<file path="config.mk">
export PLATFORM = ihp-sg13g2
export DESIGN_NAME = shift_normalizer
export DESIGN_NICKNAME = d
export VERILOG_FILES = /design/src/rtl/shift_normalizer.sv
export SDC_FILE = /design/constraint.sdc
export NUM_CORES = 1
export LEC_CHECK = 0
export ABC_AREA = 1
export BUFFER_PORTS_ARGS = -buffer_cell sg13g2_buf_4
export CORE_AREA = 20 20 175 178
export CTS_CLUSTER_DIAMETER = 30
export CTS_CLUSTER_SIZE = 6
export DETAILED_ROUTE_END_ITERATION = 16
export DIE_AREA = 0 0 195 198
export SLEW_MARGIN = 5
export SYNTH_ARGS = -nofsm -noshare
export SYNTH_HDL_FRONTEND = slang
export SYNTH_SLANG_ARGS = --single-unit
</file>
<file path="constraint.sdc">
create_clock -name clk -period 1.6 [get_ports clk]
set_input_delay 0.32 -clock clk [delete_from_list [all_inputs] [get_ports clk]]
set_output_delay 0.32 -clock clk [all_outputs]
set_load 0.01 [all_outputs]
</file>
<file path="src/rtl/shift_normalizer.sv">
// Multi-cycle normalizer: recovers the leading/trailing zero count of a 32-bit
// operand by a fixed 5-step binary search (16, 8, 4, 2, 1), with start/busy/done.
module shift_normalizer (
  input  logic        clk,
  input  logic        rst,
  input  logic        start,
  input  logic [31:0] a,
  input  logic        mode,
  output logic        busy,
  output logic        done,
  output logic [31:0] result,
  output logic [5:0]  count,
  output logic        zero
);

  localparam logic [1:0] ST_IDLE = 2'd0;
  localparam logic [1:0] ST_RUN  = 2'd1;
  localparam logic [1:0] ST_DONE = 2'd2;

  logic [1:0]  state_q, state_d;
  logic [31:0] work_q, work_d;
  logic [5:0]  count_q, count_d;
  logic        zero_q, zero_d;
  logic        mode_q, mode_d;
  logic [2:0]  step_q, step_d;
  logic [5:0]  k_w;

  // Are the top (left) or bottom (right) 16>>s bits of v all zero?
  function automatic logic top_zero(input logic [31:0] v, input logic [2:0] s);
    case (s)
      3'd0:    top_zero = (v[31:16] == 16'd0);
      3'd1:    top_zero = (v[31:24] == 8'd0);
      3'd2:    top_zero = (v[31:28] == 4'd0);
      3'd3:    top_zero = (v[31:30] == 2'd0);
      default: top_zero = ~v[31];
    endcase
  endfunction

  function automatic logic bottom_zero(input logic [31:0] v, input logic [2:0] s);
    case (s)
      3'd0:    bottom_zero = (v[15:0] == 16'd0);
      3'd1:    bottom_zero = (v[7:0] == 8'd0);
      3'd2:    bottom_zero = (v[3:0] == 4'd0);
      3'd3:    bottom_zero = (v[1:0] == 2'd0);
      default: bottom_zero = ~v[0];
    endcase
  endfunction

  assign k_w = 6'd16 >> step_q;

  always_comb begin
    state_d = state_q;
    work_d  = work_q;
    count_d = count_q;
    zero_d  = zero_q;
    mode_d  = mode_q;
    step_d  = step_q;
    case (state_q)
      ST_IDLE, ST_DONE: begin
        if (start) begin
          work_d  = a;
          mode_d  = mode;
          zero_d  = (a == 32'd0);
          count_d = 6'd0;
          step_d  = 3'd0;
          state_d = ST_RUN;
        end else if (state_q == ST_DONE) begin
          state_d = ST_IDLE;
        end
      end
      ST_RUN: begin
        if (!mode_q && top_zero(work_q, step_q)) begin
          work_d  = work_q << k_w;
          count_d = count_q + k_w;
        end else if (mode_q && bottom_zero(work_q, step_q)) begin
          work_d  = work_q >> k_w;
          count_d = count_q + k_w;
        end
        step_d = step_q + 3'd1;
        if (step_q == 3'd4) begin
          state_d = ST_DONE;
          // A zero operand accumulates 31; report the full width instead.
          if (zero_q) count_d = 6'd32;
        end
      end
      default: state_d = ST_IDLE;
    endcase
  end

  always_ff @(posedge clk or posedge rst) begin
    if (rst) begin
      state_q <= ST_IDLE;
      work_q  <= 32'd0;
      count_q <= 6'd0;
      zero_q  <= 1'b0;
      mode_q  <= 1'b0;
      step_q  <= 3'd0;
    end else begin
      state_q <= state_d;
      work_q  <= work_d;
      count_q <= count_d;
      zero_q  <= zero_d;
      mode_q  <= mode_d;
      step_q  <= step_d;
    end
  end

  assign busy   = (state_q == ST_RUN);
  assign done   = (state_q == ST_DONE);
  assign result = work_q;
  assign count  = count_q;
  assign zero   = zero_q;

endmodule

</file>
<file path="ihp-sg13g2_excerpts/config.mk">
# Some lines of ihp-sg13g2/config.mk
# A value set with ?= is a default, which the design's own settings replace.
export DONT_USE_CELLS += \
sg13g2_lgcp_1 \
sg13g2_sighold \
sg13g2_slgcp_1 \
sg13g2_dfrbp_2
export MIN_ROUTING_LAYER    ?= Metal2
export MAX_ROUTING_LAYER    ?= Metal5
</file>
<file path="ihp-sg13g2_excerpts/tech.lef">
# Some lines of ihp-sg13g2/lef/sg13g2_tech.lef
LAYER Metal1
  TYPE ROUTING ;
  DIRECTION HORIZONTAL ;
  PITCH 0.42 ;
  WIDTH 0.16 ;
END Metal1
LAYER Metal2
  TYPE ROUTING ;
  DIRECTION VERTICAL ;
  PITCH 0.48 ;
  WIDTH 0.20 ;
END Metal2
LAYER Metal3
  TYPE ROUTING ;
  DIRECTION HORIZONTAL ;
  PITCH 0.42 ;
  WIDTH 0.20 ;
END Metal3
LAYER Metal4
  TYPE ROUTING ;
  DIRECTION VERTICAL ;
  PITCH 0.48 ;
  WIDTH 0.20 ;
END Metal4
LAYER Metal5
  TYPE ROUTING ;
  DIRECTION HORIZONTAL ;
  PITCH 0.42 ;
  WIDTH 0.20 ;
END Metal5
# Some lines of ihp-sg13g2/lef/sg13g2_stdcell.lef
SITE CoreSite
  CLASS CORE ;
  SIZE 0.48 BY 3.78 ;
END CoreSite
</file>
<file path="ihp-sg13g2_excerpts/setRC.tcl">
# Some lines of ihp-sg13g2/setRC.tcl
# kohm/um and pF/um, for estimates until the routed wires are extracted.
set_layer_rc -layer Metal2 -resistance 2.53519E-03 -capacitance 1.69121E-04
set_layer_rc -layer Metal3 -resistance 1.54329E-03 -capacitance 1.82832E-04
set_layer_rc -layer Metal4 -resistance 6.31424E-04 -capacitance 1.66454E-04
set_layer_rc -layer Metal5 -resistance 6.84051E-04 -capacitance 8.57431E-05
set_wire_rc -signal -resistance 2.07259E-03 -capacitance 1.73072E-04
set_wire_rc -clock -resistance 2.48603E-03 -capacitance 1.44812E-04
</file>
<file path="ihp-sg13g2_excerpts/cells.lib">
/* Parts of the Liberty data used for synthesis and timing (excerpt, values as in the source).
   Cells: for some kinds of gate, the type with the most instances after synthesis. It also covers
   part of the worst setup path after layout. Delay tables are given for some arcs of that path, cut
   to the rows and columns near its slews and loads. The other tables are samples, cut to their
   first index points. Everything else is left out. */
/* ihp-sg13g2/lib/sg13g2_stdcell_typ_1p20V_25C.lib */
library (sg13g2_stdcell_typ_1p20V_25C) {
  delay_model : table_lookup;
  capacitive_load_unit (1,pf);
  leakage_power_unit : "1pW";
  time_unit : "1ns";
  voltage_unit : "1V";
  input_threshold_pct_fall : 50;
  input_threshold_pct_rise : 50;
  nom_temperature : 25;
  nom_voltage : 1.2;
  output_threshold_pct_fall : 50;
  output_threshold_pct_rise : 50;
  slew_lower_threshold_pct_fall : 20;
  slew_lower_threshold_pct_rise : 20;
  slew_upper_threshold_pct_fall : 80;
  slew_upper_threshold_pct_rise : 80;
  operating_conditions (sg13g2_stdcell_typ_1p20V_25C) {
    process : 1;
    temperature : 25;
    voltage : 1.2;
  }
  power_lut_template (POWER_7x7ds1) {
    variable_1 : input_transition_time;
    variable_2 : total_output_net_capacitance;
  }
  lu_table_template (TIMING_DELAY_7x7ds1) {
    variable_1 : input_net_transition;
    variable_2 : total_output_net_capacitance;
  }
  cell (sg13g2_a21oi_1) {
    area : 9.072;
    cell_leakage_power : 114.477;
    pin (Y) {
      direction : "output";
      function : "!((A1*A2)+B1)";
    }
    pin (A1) {
      direction : "input";
      capacitance : 0.00301392;
      rise_capacitance : 0.00298592;
      fall_capacitance : 0.00304192;
    }
    pin (A2) {
      direction : "input";
      capacitance : 0.00304949;
      rise_capacitance : 0.00309582;
      fall_capacitance : 0.00300316;
    }
    pin (B1) {
      direction : "input";
      capacitance : 0.00287829;
      rise_capacitance : 0.0029488;
      fall_capacitance : 0.00280779;
    }
  }
  cell (sg13g2_buf_1) {
    area : 7.2576;
    pin (X) {
      direction : "output";
      function : "A";
      timing () {
        related_pin : "A";
        timing_sense : positive_unate;
        timing_type : combinational;
        cell_fall (TIMING_DELAY_7x7ds1) {
          index_1 ("0.0966, 0.174, 0.3294");
          index_2 ("0.001, 0.0234");
          values ( \
            "0.0854813, 0.142136", \
            "0.105421, 0.163464", \
            "0.132725, 0.194589" \
          );
        }
      }
    }
    pin (A) {
      direction : "input";
      capacitance : 0.00226339;
      rise_capacitance : 0.00229273;
      fall_capacitance : 0.00223405;
    }
  }
  cell (sg13g2_dfrbpq_2) {
    area : 50.8032;
    pin (Q) {
      direction : "output";
      function : "IQ";
      timing () {
        related_pin : "CLK";
        timing_sense : non_unate;
        timing_type : rising_edge;
        cell_fall (TIMING_DELAY_7x7ds1) {
          index_1 ("0.0186, 0.0966");
          index_2 ("0.001, 0.0468");
          values ( \
            "0.166796, 0.229169", \
            "0.204373, 0.266674" \
          );
        }
      }
    }
    pin (CLK) {
      direction : "input";
      capacitance : 0.00277906;
      rise_capacitance : 0.00297907;
      fall_capacitance : 0.00254571;
    }
    pin (D) {
      direction : "input";
      capacitance : 0.00142328;
      rise_capacitance : 0.00141333;
      fall_capacitance : 0.00143324;
    }
    pin (RESET_B) {
      direction : "input";
      capacitance : 0.00513072;
      rise_capacitance : 0.00514108;
      fall_capacitance : 0.00512209;
    }
    ff (IQ,IQN) {
      clear : "RESET_B'";
      clocked_on : "CLK";
      next_state : "D";
    }
  }
  cell (sg13g2_inv_2) {
    area : 7.2576;
    pin (Y) {
      direction : "output";
      function : "!(A)";
      timing () {
        related_pin : "A";
        timing_sense : negative_unate;
        timing_type : combinational;
        cell_rise (TIMING_DELAY_7x7ds1) {
          index_1 ("0.0186, 0.0966");
          index_2 ("0.001, 0.0468");
          values ( \
            "0.0178818, 0.0843021", \
            "0.0336635, 0.126716" \
          );
        }
      }
    }
    pin (A) {
      direction : "input";
      capacitance : 0.00567488;
      rise_capacitance : 0.0057764;
      fall_capacitance : 0.00557335;
    }
  }
  cell (sg13g2_nand2_1) {
    area : 7.2576;
    cell_leakage_power : 81.2456;
    pin (Y) {
      direction : "output";
      function : "!(A*B)";
      timing () {
        related_pin : "A";
        timing_sense : negative_unate;
        timing_type : combinational;
        cell_fall (TIMING_DELAY_7x7ds1) {
          index_1 ("0.0186, 0.0966, 0.174, 0.3294");
          index_2 ("0.001, 0.0234");
          values ( \
            "0.0301493, 0.124142", \
            "0.0529312, 0.165599", \
            "0.0657727, 0.201198", \
            "0.083334, 0.257155" \
          );
        }
      }
      internal_power () {
        related_pin : "B";
        rise_power (POWER_7x7ds1) {
          index_1 ("0.0186, 0.0966");
          index_2 ("0.001, 0.0234");
          values ( \
            "0.00191815, 0.00206323", \
            "0.00176814, 0.00192937" \
          );
        }
      }
    }
    pin (A) {
      direction : "input";
      capacitance : 0.00288593;
      rise_capacitance : 0.00292764;
      fall_capacitance : 0.00284422;
    }
    pin (B) {
      direction : "input";
      capacitance : 0.00297812;
      rise_capacitance : 0.00309603;
      fall_capacitance : 0.0028602;
    }
  }
  cell (sg13g2_nand4_1) {
    area : 10.8864;
    pin (Y) {
      direction : "output";
      function : "!(A*B*C*D)";
      timing () {
        related_pin : "A";
        timing_sense : negative_unate;
        timing_type : combinational;
        cell_fall (TIMING_DELAY_7x7ds1) {
          index_1 ("0.0186, 0.0966");
          index_2 ("0.001, 0.0234, 0.039");
          values ( \
            "0.0571422, 0.23621, 0.358715", \
            "0.0832838, 0.269501, 0.392465" \
          );
        }
      }
    }
    pin (A) {
      direction : "input";
      capacitance : 0.00287103;
      rise_capacitance : 0.00290247;
      fall_capacitance : 0.00283958;
    }
    pin (B) {
      direction : "input";
      capacitance : 0.00301034;
      rise_capacitance : 0.00310698;
      fall_capacitance : 0.00291369;
    }
    pin (C) {
      direction : "input";
      capacitance : 0.00302907;
      rise_capacitance : 0.00313842;
      fall_capacitance : 0.00291972;
    }
    pin (D) {
      direction : "input";
      capacitance : 0.00299934;
      rise_capacitance : 0.00312127;
      fall_capacitance : 0.00287742;
    }
  }
  cell (sg13g2_nor2_1) {
    area : 7.2576;
    cell_leakage_power : 82.9235;
    pin (Y) {
      direction : "output";
      function : "!(A+B)";
    }
    pin (A) {
      direction : "input";
      capacitance : 0.00304068;
      rise_capacitance : 0.00301218;
      fall_capacitance : 0.00306918;
    }
    pin (B) {
      direction : "input";
      capacitance : 0.00291906;
      rise_capacitance : 0.00299277;
      fall_capacitance : 0.00284534;
    }
  }
  cell (sg13g2_nor2_2) {
    area : 10.8864;
    pin (Y) {
      direction : "output";
      function : "!(A+B)";
      timing () {
        related_pin : "B";
        timing_sense : negative_unate;
        timing_type : combinational;
        cell_rise (TIMING_DELAY_7x7ds1) {
          index_1 ("0.0186, 0.0966, 0.174");
          index_2 ("0.0234, 0.039, 0.0648");
          values ( \
            "0.0993172, 0.144975, 0.219761", \
            "0.133242, 0.179925, 0.255235", \
            "0.161613, 0.212425, 0.289809" \
          );
        }
      }
    }
    pin (A) {
      direction : "input";
      capacitance : 0.00580332;
      rise_capacitance : 0.0057576;
      fall_capacitance : 0.00584904;
    }
    pin (B) {
      direction : "input";
      capacitance : 0.00560432;
      rise_capacitance : 0.00575112;
      fall_capacitance : 0.00545751;
    }
  }
  cell (sg13g2_o21ai_1) {
    area : 9.072;
    cell_leakage_power : 126.64;
    pin (Y) {
      direction : "output";
      function : "!((A1+A2)*B1)";
      timing () {
        related_pin : "A2";
        timing_sense : negative_unate;
        timing_type : combinational;
        cell_rise (TIMING_DELAY_7x7ds1) {
          index_1 ("0.174, 0.3294, 0.6408");
          index_2 ("0.001, 0.0234");
          values ( \
            "0.108542, 0.286795", \
            "0.138326, 0.351492", \
            "0.182284, 0.454787" \
          );
        }
      }
    }
    pin (A1) {
      direction : "input";
      capacitance : 0.00337155;
      rise_capacitance : 0.00346418;
      fall_capacitance : 0.00327892;
    }
    pin (A2) {
      direction : "input";
      capacitance : 0.0033406;
      rise_capacitance : 0.00352754;
      fall_capacitance : 0.00315366;
    }
    pin (B1) {
      direction : "input";
      capacitance : 0.00320963;
      rise_capacitance : 0.00329962;
      fall_capacitance : 0.00311964;
    }
  }
}
</file>
# After elaboration in Yosys (flattened, before gate mapping)
# Cells that the tools add are included.
# W data, S select, Z words.
[totals]
regBits = 45
inputBits = 36
elab_cells = 64
out_inout_bits = 41
[classes]
reduce_logical = 20
shifts = 3
muxes = 21
n_bitwise = 2
eq_ne = 10
add_sub_neg = 2
[op_table]
columns = ["op", "n"]
rows = [
  ["$mux W32", 3],
  ["$pmux W32 S2", 1],
  ["$logic_not A16 Y1", 2],
  ["$logic_not A32 Y1", 1],
  ["$shl A32 B6 Y32", 1],
  ["$shr A32 B6 Y32", 1],
  ["$mux W6", 5],
  ["$logic_not A8 Y1", 2],
  ["$pmux W6 S2", 1],
  ["$logic_not A4 Y1", 2],
  ["$pmux W1 S4", 2],
  ["$add A6 B6 Y6", 1],
  ["$eq A3 B2 Y1 const B", 2],
  ["$logic_not A2 Y1", 3],
  ["$mux W2", 3],
  ["$pmux W3 S2", 1],
  ["$reduce_and A2 Y1", 3],
  ["$shr A5 B3 Y6 const A", 1],
  ["$pmux W2 S2", 1],
  ["$add A3 B1 Y3 const B", 1],
  ["$eq A3 B1 Y1 const B", 1],
  ["$eq A3 B3 Y1 const B", 1],
  ["$logic_not A3 Y1", 1],
  ["$mux W1", 3],
  ["other kinds (13)", 15],
]

# Longest topological paths before layout
[logic_depth]
word_depth = 12
mapped_depth = 19
ltp_nobuf = 18

# Worst setup path before layout
# Ideal clock, no wire load.
[synth_timing]
path_kind = "register to register"
startpoint = "register step_q[0]"
endpoint = "register work_q[20] (netlist: result[20])"
stages_incl_launch_ff = 16
setup_time_ps = 123
synth_period_minus_slack_ps = 1485
t_arrival_ps = 1363
required_time_ps = 1477
path_slack_ps = 115
cell_sequence = "dfrbpq_1 > buf_16 > nor2_2 > nand2_2 > buf_8 > buf_4 > buf_4 > buf_2 > o21ai_1 > nand2_1 > a21oi_1 > nand2b_1 > a21oi_1 > o21ai_1 > o21ai_1 > a21oi_1"
[synth_between]
elab_chain_cells = 7
[synth_rtl]
columns = ["item", "line_no", "text"]
rows = [
  ["start, declared", "25", "logic [2:0] step_q, step_d;"],
  ["start signal, assigned", "104", "step_q <= step_d;"],
  ["parallel branches: the longest is 7 deep, another holds $shr A32 B6 Y32", "--", ""],
  ["end signal, assigned", "100", "work_q <= work_d;"],
  ["end, declared", "21", "logic [31:0] work_q, work_d;"],
]
# Parallel ways; which one is timed is not known. The select of a mux whose other input is x is not followed.
# A chain may end at the register's enable or synchronous reset.

# Worst setup path after layout
[layout_timing]
startpoint = "register work_q[19] (netlist: result[19])"
endpoint = "register work_q[31] (netlist: result[31])"
[layout_between]
elab_chain_cells = 6
[layout_rtl]
columns = ["item"]
rows = [
  ["parallel branches: the longest is 6 deep, another holds $shr A32 B6 Y32"],
]
# Parallel ways; which one is timed is not known. The select of a mux whose other input is x is not followed.

# The excerpt's cells in the synthesized netlist
[synth_cell_usage]
columns = ["lib_cell", "n", "total_area_um2"]
rows = [
  ["nand2_1", 300, 2177.3],
  ["a21oi_1", 118, 1070.5],
  ["o21ai_1", 117, 1061.4],
  ["nor2_1", 100, 725.8],
  ["buf_1", 24, 174.2],
  ["nand4_1", 15, 163.3],
  ["nor2_2", 5, 54.4],
  ["inv_2", 5, 36.3],
  ["other types (21)", 284, 4606.5],
  ["total", 968, 10069.7],
]

# Cell delays on the worst setup path of the routed design
# With extracted wires. A load is pins plus wire; the timer also models wire resistance, so a delay can differ from the table's value at that load.
[layout_launch]
path_kind = "register to register"
launch_clk_at_ns = 0.1832
[layout_arcs]
columns = ["lib_cell", "arc", "edge_in_out", "input_wire_delay_ns", "in_slew_ns", "fanout", "load_pF", "cell_delay_ns"]
rows = [
  ["dfrbpq_2", "CLK to Q", "rise to fall", 0.0000, 0.0375, 2, 0.0111, 0.1896],
  ["inv_2", "A to Y", "fall to rise", 0.0001, 0.0305, 2, 0.0066, 0.0289],
  ["nand4_1", "C to Y", "rise to fall", 0.0000, 0.0225, 1, 0.0256, 0.2756],
  ["o21ai_1", "A2 to Y", "fall to rise", 0.0013, 0.3026, 1, 0.0087, 0.2040],
  ["nand2_1", "A to Y", "rise to fall", 0.0001, 0.1560, 2, 0.0101, 0.1158],
  ["nand2_1", "A to Y", "fall to rise", 0.0001, 0.0894, 1, 0.0054, 0.0583],
  ["nand2b_1", "B to Y", "rise to fall", 0.0000, 0.0446, 1, 0.0094, 0.0826],
  ["buf_8", "A to X", "fall to fall", 0.0001, 0.0676, 4, 0.0306, 0.0968],
  ["nor2_2", "B to Y", "fall to rise", 0.0004, 0.0278, 2, 0.0240, 0.1050],
  ["buf_8", "A to X", "rise to rise", 0.0001, 0.1202, 4, 0.0244, 0.1105],
  ["nand4_1", "A to Y", "rise to fall", 0.0002, 0.0298, 2, 0.0146, 0.1704],
  ["buf_1", "A to X", "fall to fall", 0.0002, 0.2078, 1, 0.0032, 0.1172],
  ["nand3_1", "C to Y", "fall to rise", 0.0000, 0.0274, 1, 0.0040, 0.0437],
  ["nand2_1", "A to Y", "rise to fall", 0.0000, 0.0381, 1, 0.0019, 0.0400],
]
[layout_path_end]
t_arrival_ns = 1.8245
required_time_ns = 1.6660
path_slack_ns = -0.1585

==> metrics <==
placed instance area=0.01323 mm^2; tapcell count=0; Root Driver=buf_8; XOR/XNOR Fraction of Synth Area=0.01009; cell count after synthesis=968; max-slew violation count=0; antenna cells=0; Post-DRT Antenna Nets=0; WP buf/inv=4; die width=195 um; Worst Hold Class=flop to flop; Yosys cell types=29; complex-gate fraction of the synthesized area=0.2353; nets=1371; design area=roughly 0.015 mm^2; Avg Inst Size Synth=10.40 um^2; Wirelength per Cell=25.47 um; WS Path Type=flop to flop; final wirelength=34.02 mm; DR pass1 iterations=5; Final min period=approximately 1.8 ns; die area=slightly below 0.04 mm^2; share of layout cells above drive strength 1=0.2552; WP data required=around 1.7 ns; CTS HTree Levels=3; Setup-failing EPs final=38; slowest CP cell=nand4_1; max-fanout violation count=0; drt via density=5.916; num ports=77; Clock Skew=0.006498 ns; detailed placer's ending HPWL=27.80 mm; maxcap violations=0; Most common cell on crit path=nand2_1; unrepaired setup endpoints after global routing=true; vias in the first global route=7648; violated checks=setup timing; status=finished with violations; Inserted Clock Buffers=9; Startpoint Class=flop; Max Root-Sink Buffers=2; # rows=just over 40; Syn Std Cell Area=0.01007 mm^2; starting DRC count in detailed routing=508; Initial Utilization=0.4204; largest net degree at the start of global routing=9; final setup TNS=-3.329 ns; final hold vios=0; first-pass GRT wire length=51.39 mm; gr ovfl total=0; gr usage total=0.1161; multiplexer share of the synthesized area=0.001802; Synth-to-Final Area Change=45.41%; largest family of logic cells by synthesized area=simple AND/OR/NAND/NOR gates; kind of cell adding the most delay to the critical path=simple AND/OR/NAND/NOR gates; syn nets=1004; Largest stage delay, worst path=between 0.2 and 0.3 ns; Slew HR=0.8522; Crit Path Max Fanout=4; Achievable Freq=568.7 MHz; Worst-path clk slew=roughly 0.04 ns; fin util=0.6113; # fillers=1429; Die Y=198 um; pre-CTS WS=-0.2165 ns; post-synthesis simple-gate area fraction=0.4079; RePlAce Congestion=0.5958; Final WS setup=-0.1585 ns; Yosys reg bits=45; # hold bufs at CTS=0; crit path capture type=flop; clock tree sinks=45; sequential fraction of the synthesis area=0.2189; Core Region=approximately 0.024 mm^2; critical path cell sequence=inv_2 > nand4_1 > o21ai_1 > nand2_1 > nand2_1 > nand2b_1 > buf_8 > nor2_2 > buf_8 > nand4_1 > buf_1 > nand3_1 > nand2_1; Critical Path AT=about 1.8 ns; CTS tree=done; initial antenna violation count=0; YS warnings=1; worst skew pair latency=0.18 ns; fin crit share=1.099; Port Buffers=76; Slew @ Worst Pin=0.3705 ns; routed vias=7904; drt drc=0
## flip-flops by register name, indices dropped and copies added (netlist names)
register  count
mode_q        1
result       32
zero          1
step_q        3
state_q       2
count         6
## what timing repair did
action	in CTS	in global routing
pin swaps	58	63
gates resized for setup	125	65
setup buffers	24	7
setup endpoints to repair	38	39
cloned	0	0
## kinds of logic after synthesis
kind of cell	Yosys count
DFF	45
AOI/OAI and AO/OA	254
muxes	1
buffers and inverters	138
and+or+nand+nor	523
xor gates and xnor gates	7
## cell usage after synthesis
library cell  instances  area (um^2)
a21oi_2               4        58.06
nor2b_1               8        72.58
nand3_1              35        317.5
nand2b_1             19        172.4
nand2_2               4        43.55
o21ai_1             117         1061
inv_2                 5        36.29
mux2_1                1        18.14
a21oi_1             118         1070
buf_8                 9        212.3
buf_2                16        145.2
dfrbpq_1             45         2204
inv_1                67        364.7
buf_1                24        174.2
xnor2_1               7        101.6
buf_4                13        188.7
nor3_1               12        108.9
nor4_1               11        119.8
nand4_1              15        163.3
and2_1                8        72.58
nor2_1              100        725.8
a22oi_1               6        65.09
a21o_1                9        114.3
nand2_1             300         2177
inv_4                 1        10.89
nor3_2                1        16.33
buf_16                3        136.1
nor2_2                5        54.43
nand3b_1              5        63.50
## cell usage in the layout (no fill, tap or decap)
cell	instances
mux2_1	1
nand2_1	230
a21oi_1	83
nor3_1	6
nor2b_2	3
a22oi_1	6
nand3b_1	5
o21ai_1	117
buf_4	90
buf_8	46
nor4_1	11
inv_4	2
inv_8	1
buf_2	38
dfrbpq_1	42
and2_1	8
nand4_1	15
nor2_2	20
buf_1	250
nor2b_1	5
buf_16	6
nand2b_1	19
nand2_2	74
inv_1	61
a21o_1	9
a21oi_2	39
xnor2_1	7
nand3_1	35
nor2_1	85
dfrbpq_2	3
inv_2	12
nor3_2	7
## per-stage QoR
stage / cells / hold WS (ns)
floorplan: 968 / 0.3081
global placement: 1297 / 0.2994
detailed placement: 1297 / 0.3001
CTS: 1331 / 0.3095
global route: 1336 / 0.3118
finish: 1336 / 0.3098
## metal layers
metal   share of wire  GRT usage  wire, um
Metal5         0.0057   0.001879       195
Metal4          0.070   0.005469      2379
Metal3           0.45     0.1876     15340
Metal2           0.47     0.2807     16110
## tightest hold or removal path: cells and delay by family (launching register included)
| kind | cells | cell delay, ns |
|---|---|---|
| and+or+nand+nor | 1 | 0.05 |
| DFF | 1 | 0.19 |
| AOI/OAI and AO/OA | 1 | 0.04 |
## layout make-up
class                   instances  area, um^2  area share
clock buffers                   9       212.3     0.01450
clock inverters                 3       16.33    0.001115
inverters                      73       442.7     0.03024
multi-input cells             785        7151      0.4884
flip-flops and latches         45        2210      0.1509
repair buffers                421        4610      0.3149
## path summary, 6_finish.rpt
kind,start,end,slack (ns),depth (start not counted)
max in group asynchronous,rst,count[0],0.73,4
hold reg to reg,result[28],result[28],0.31,2
setup / recovery,result[19],result[31],-0.16,13
hold / removal,result[28],result[28],0.31,2
min in group asynchronous,rst,zero,0.54,2
setup reg to reg,result[19],result[31],-0.16,13
Power is not shown: default switching activity piles up to over one toggle a cycle in this logic, so the estimate is an artifact.
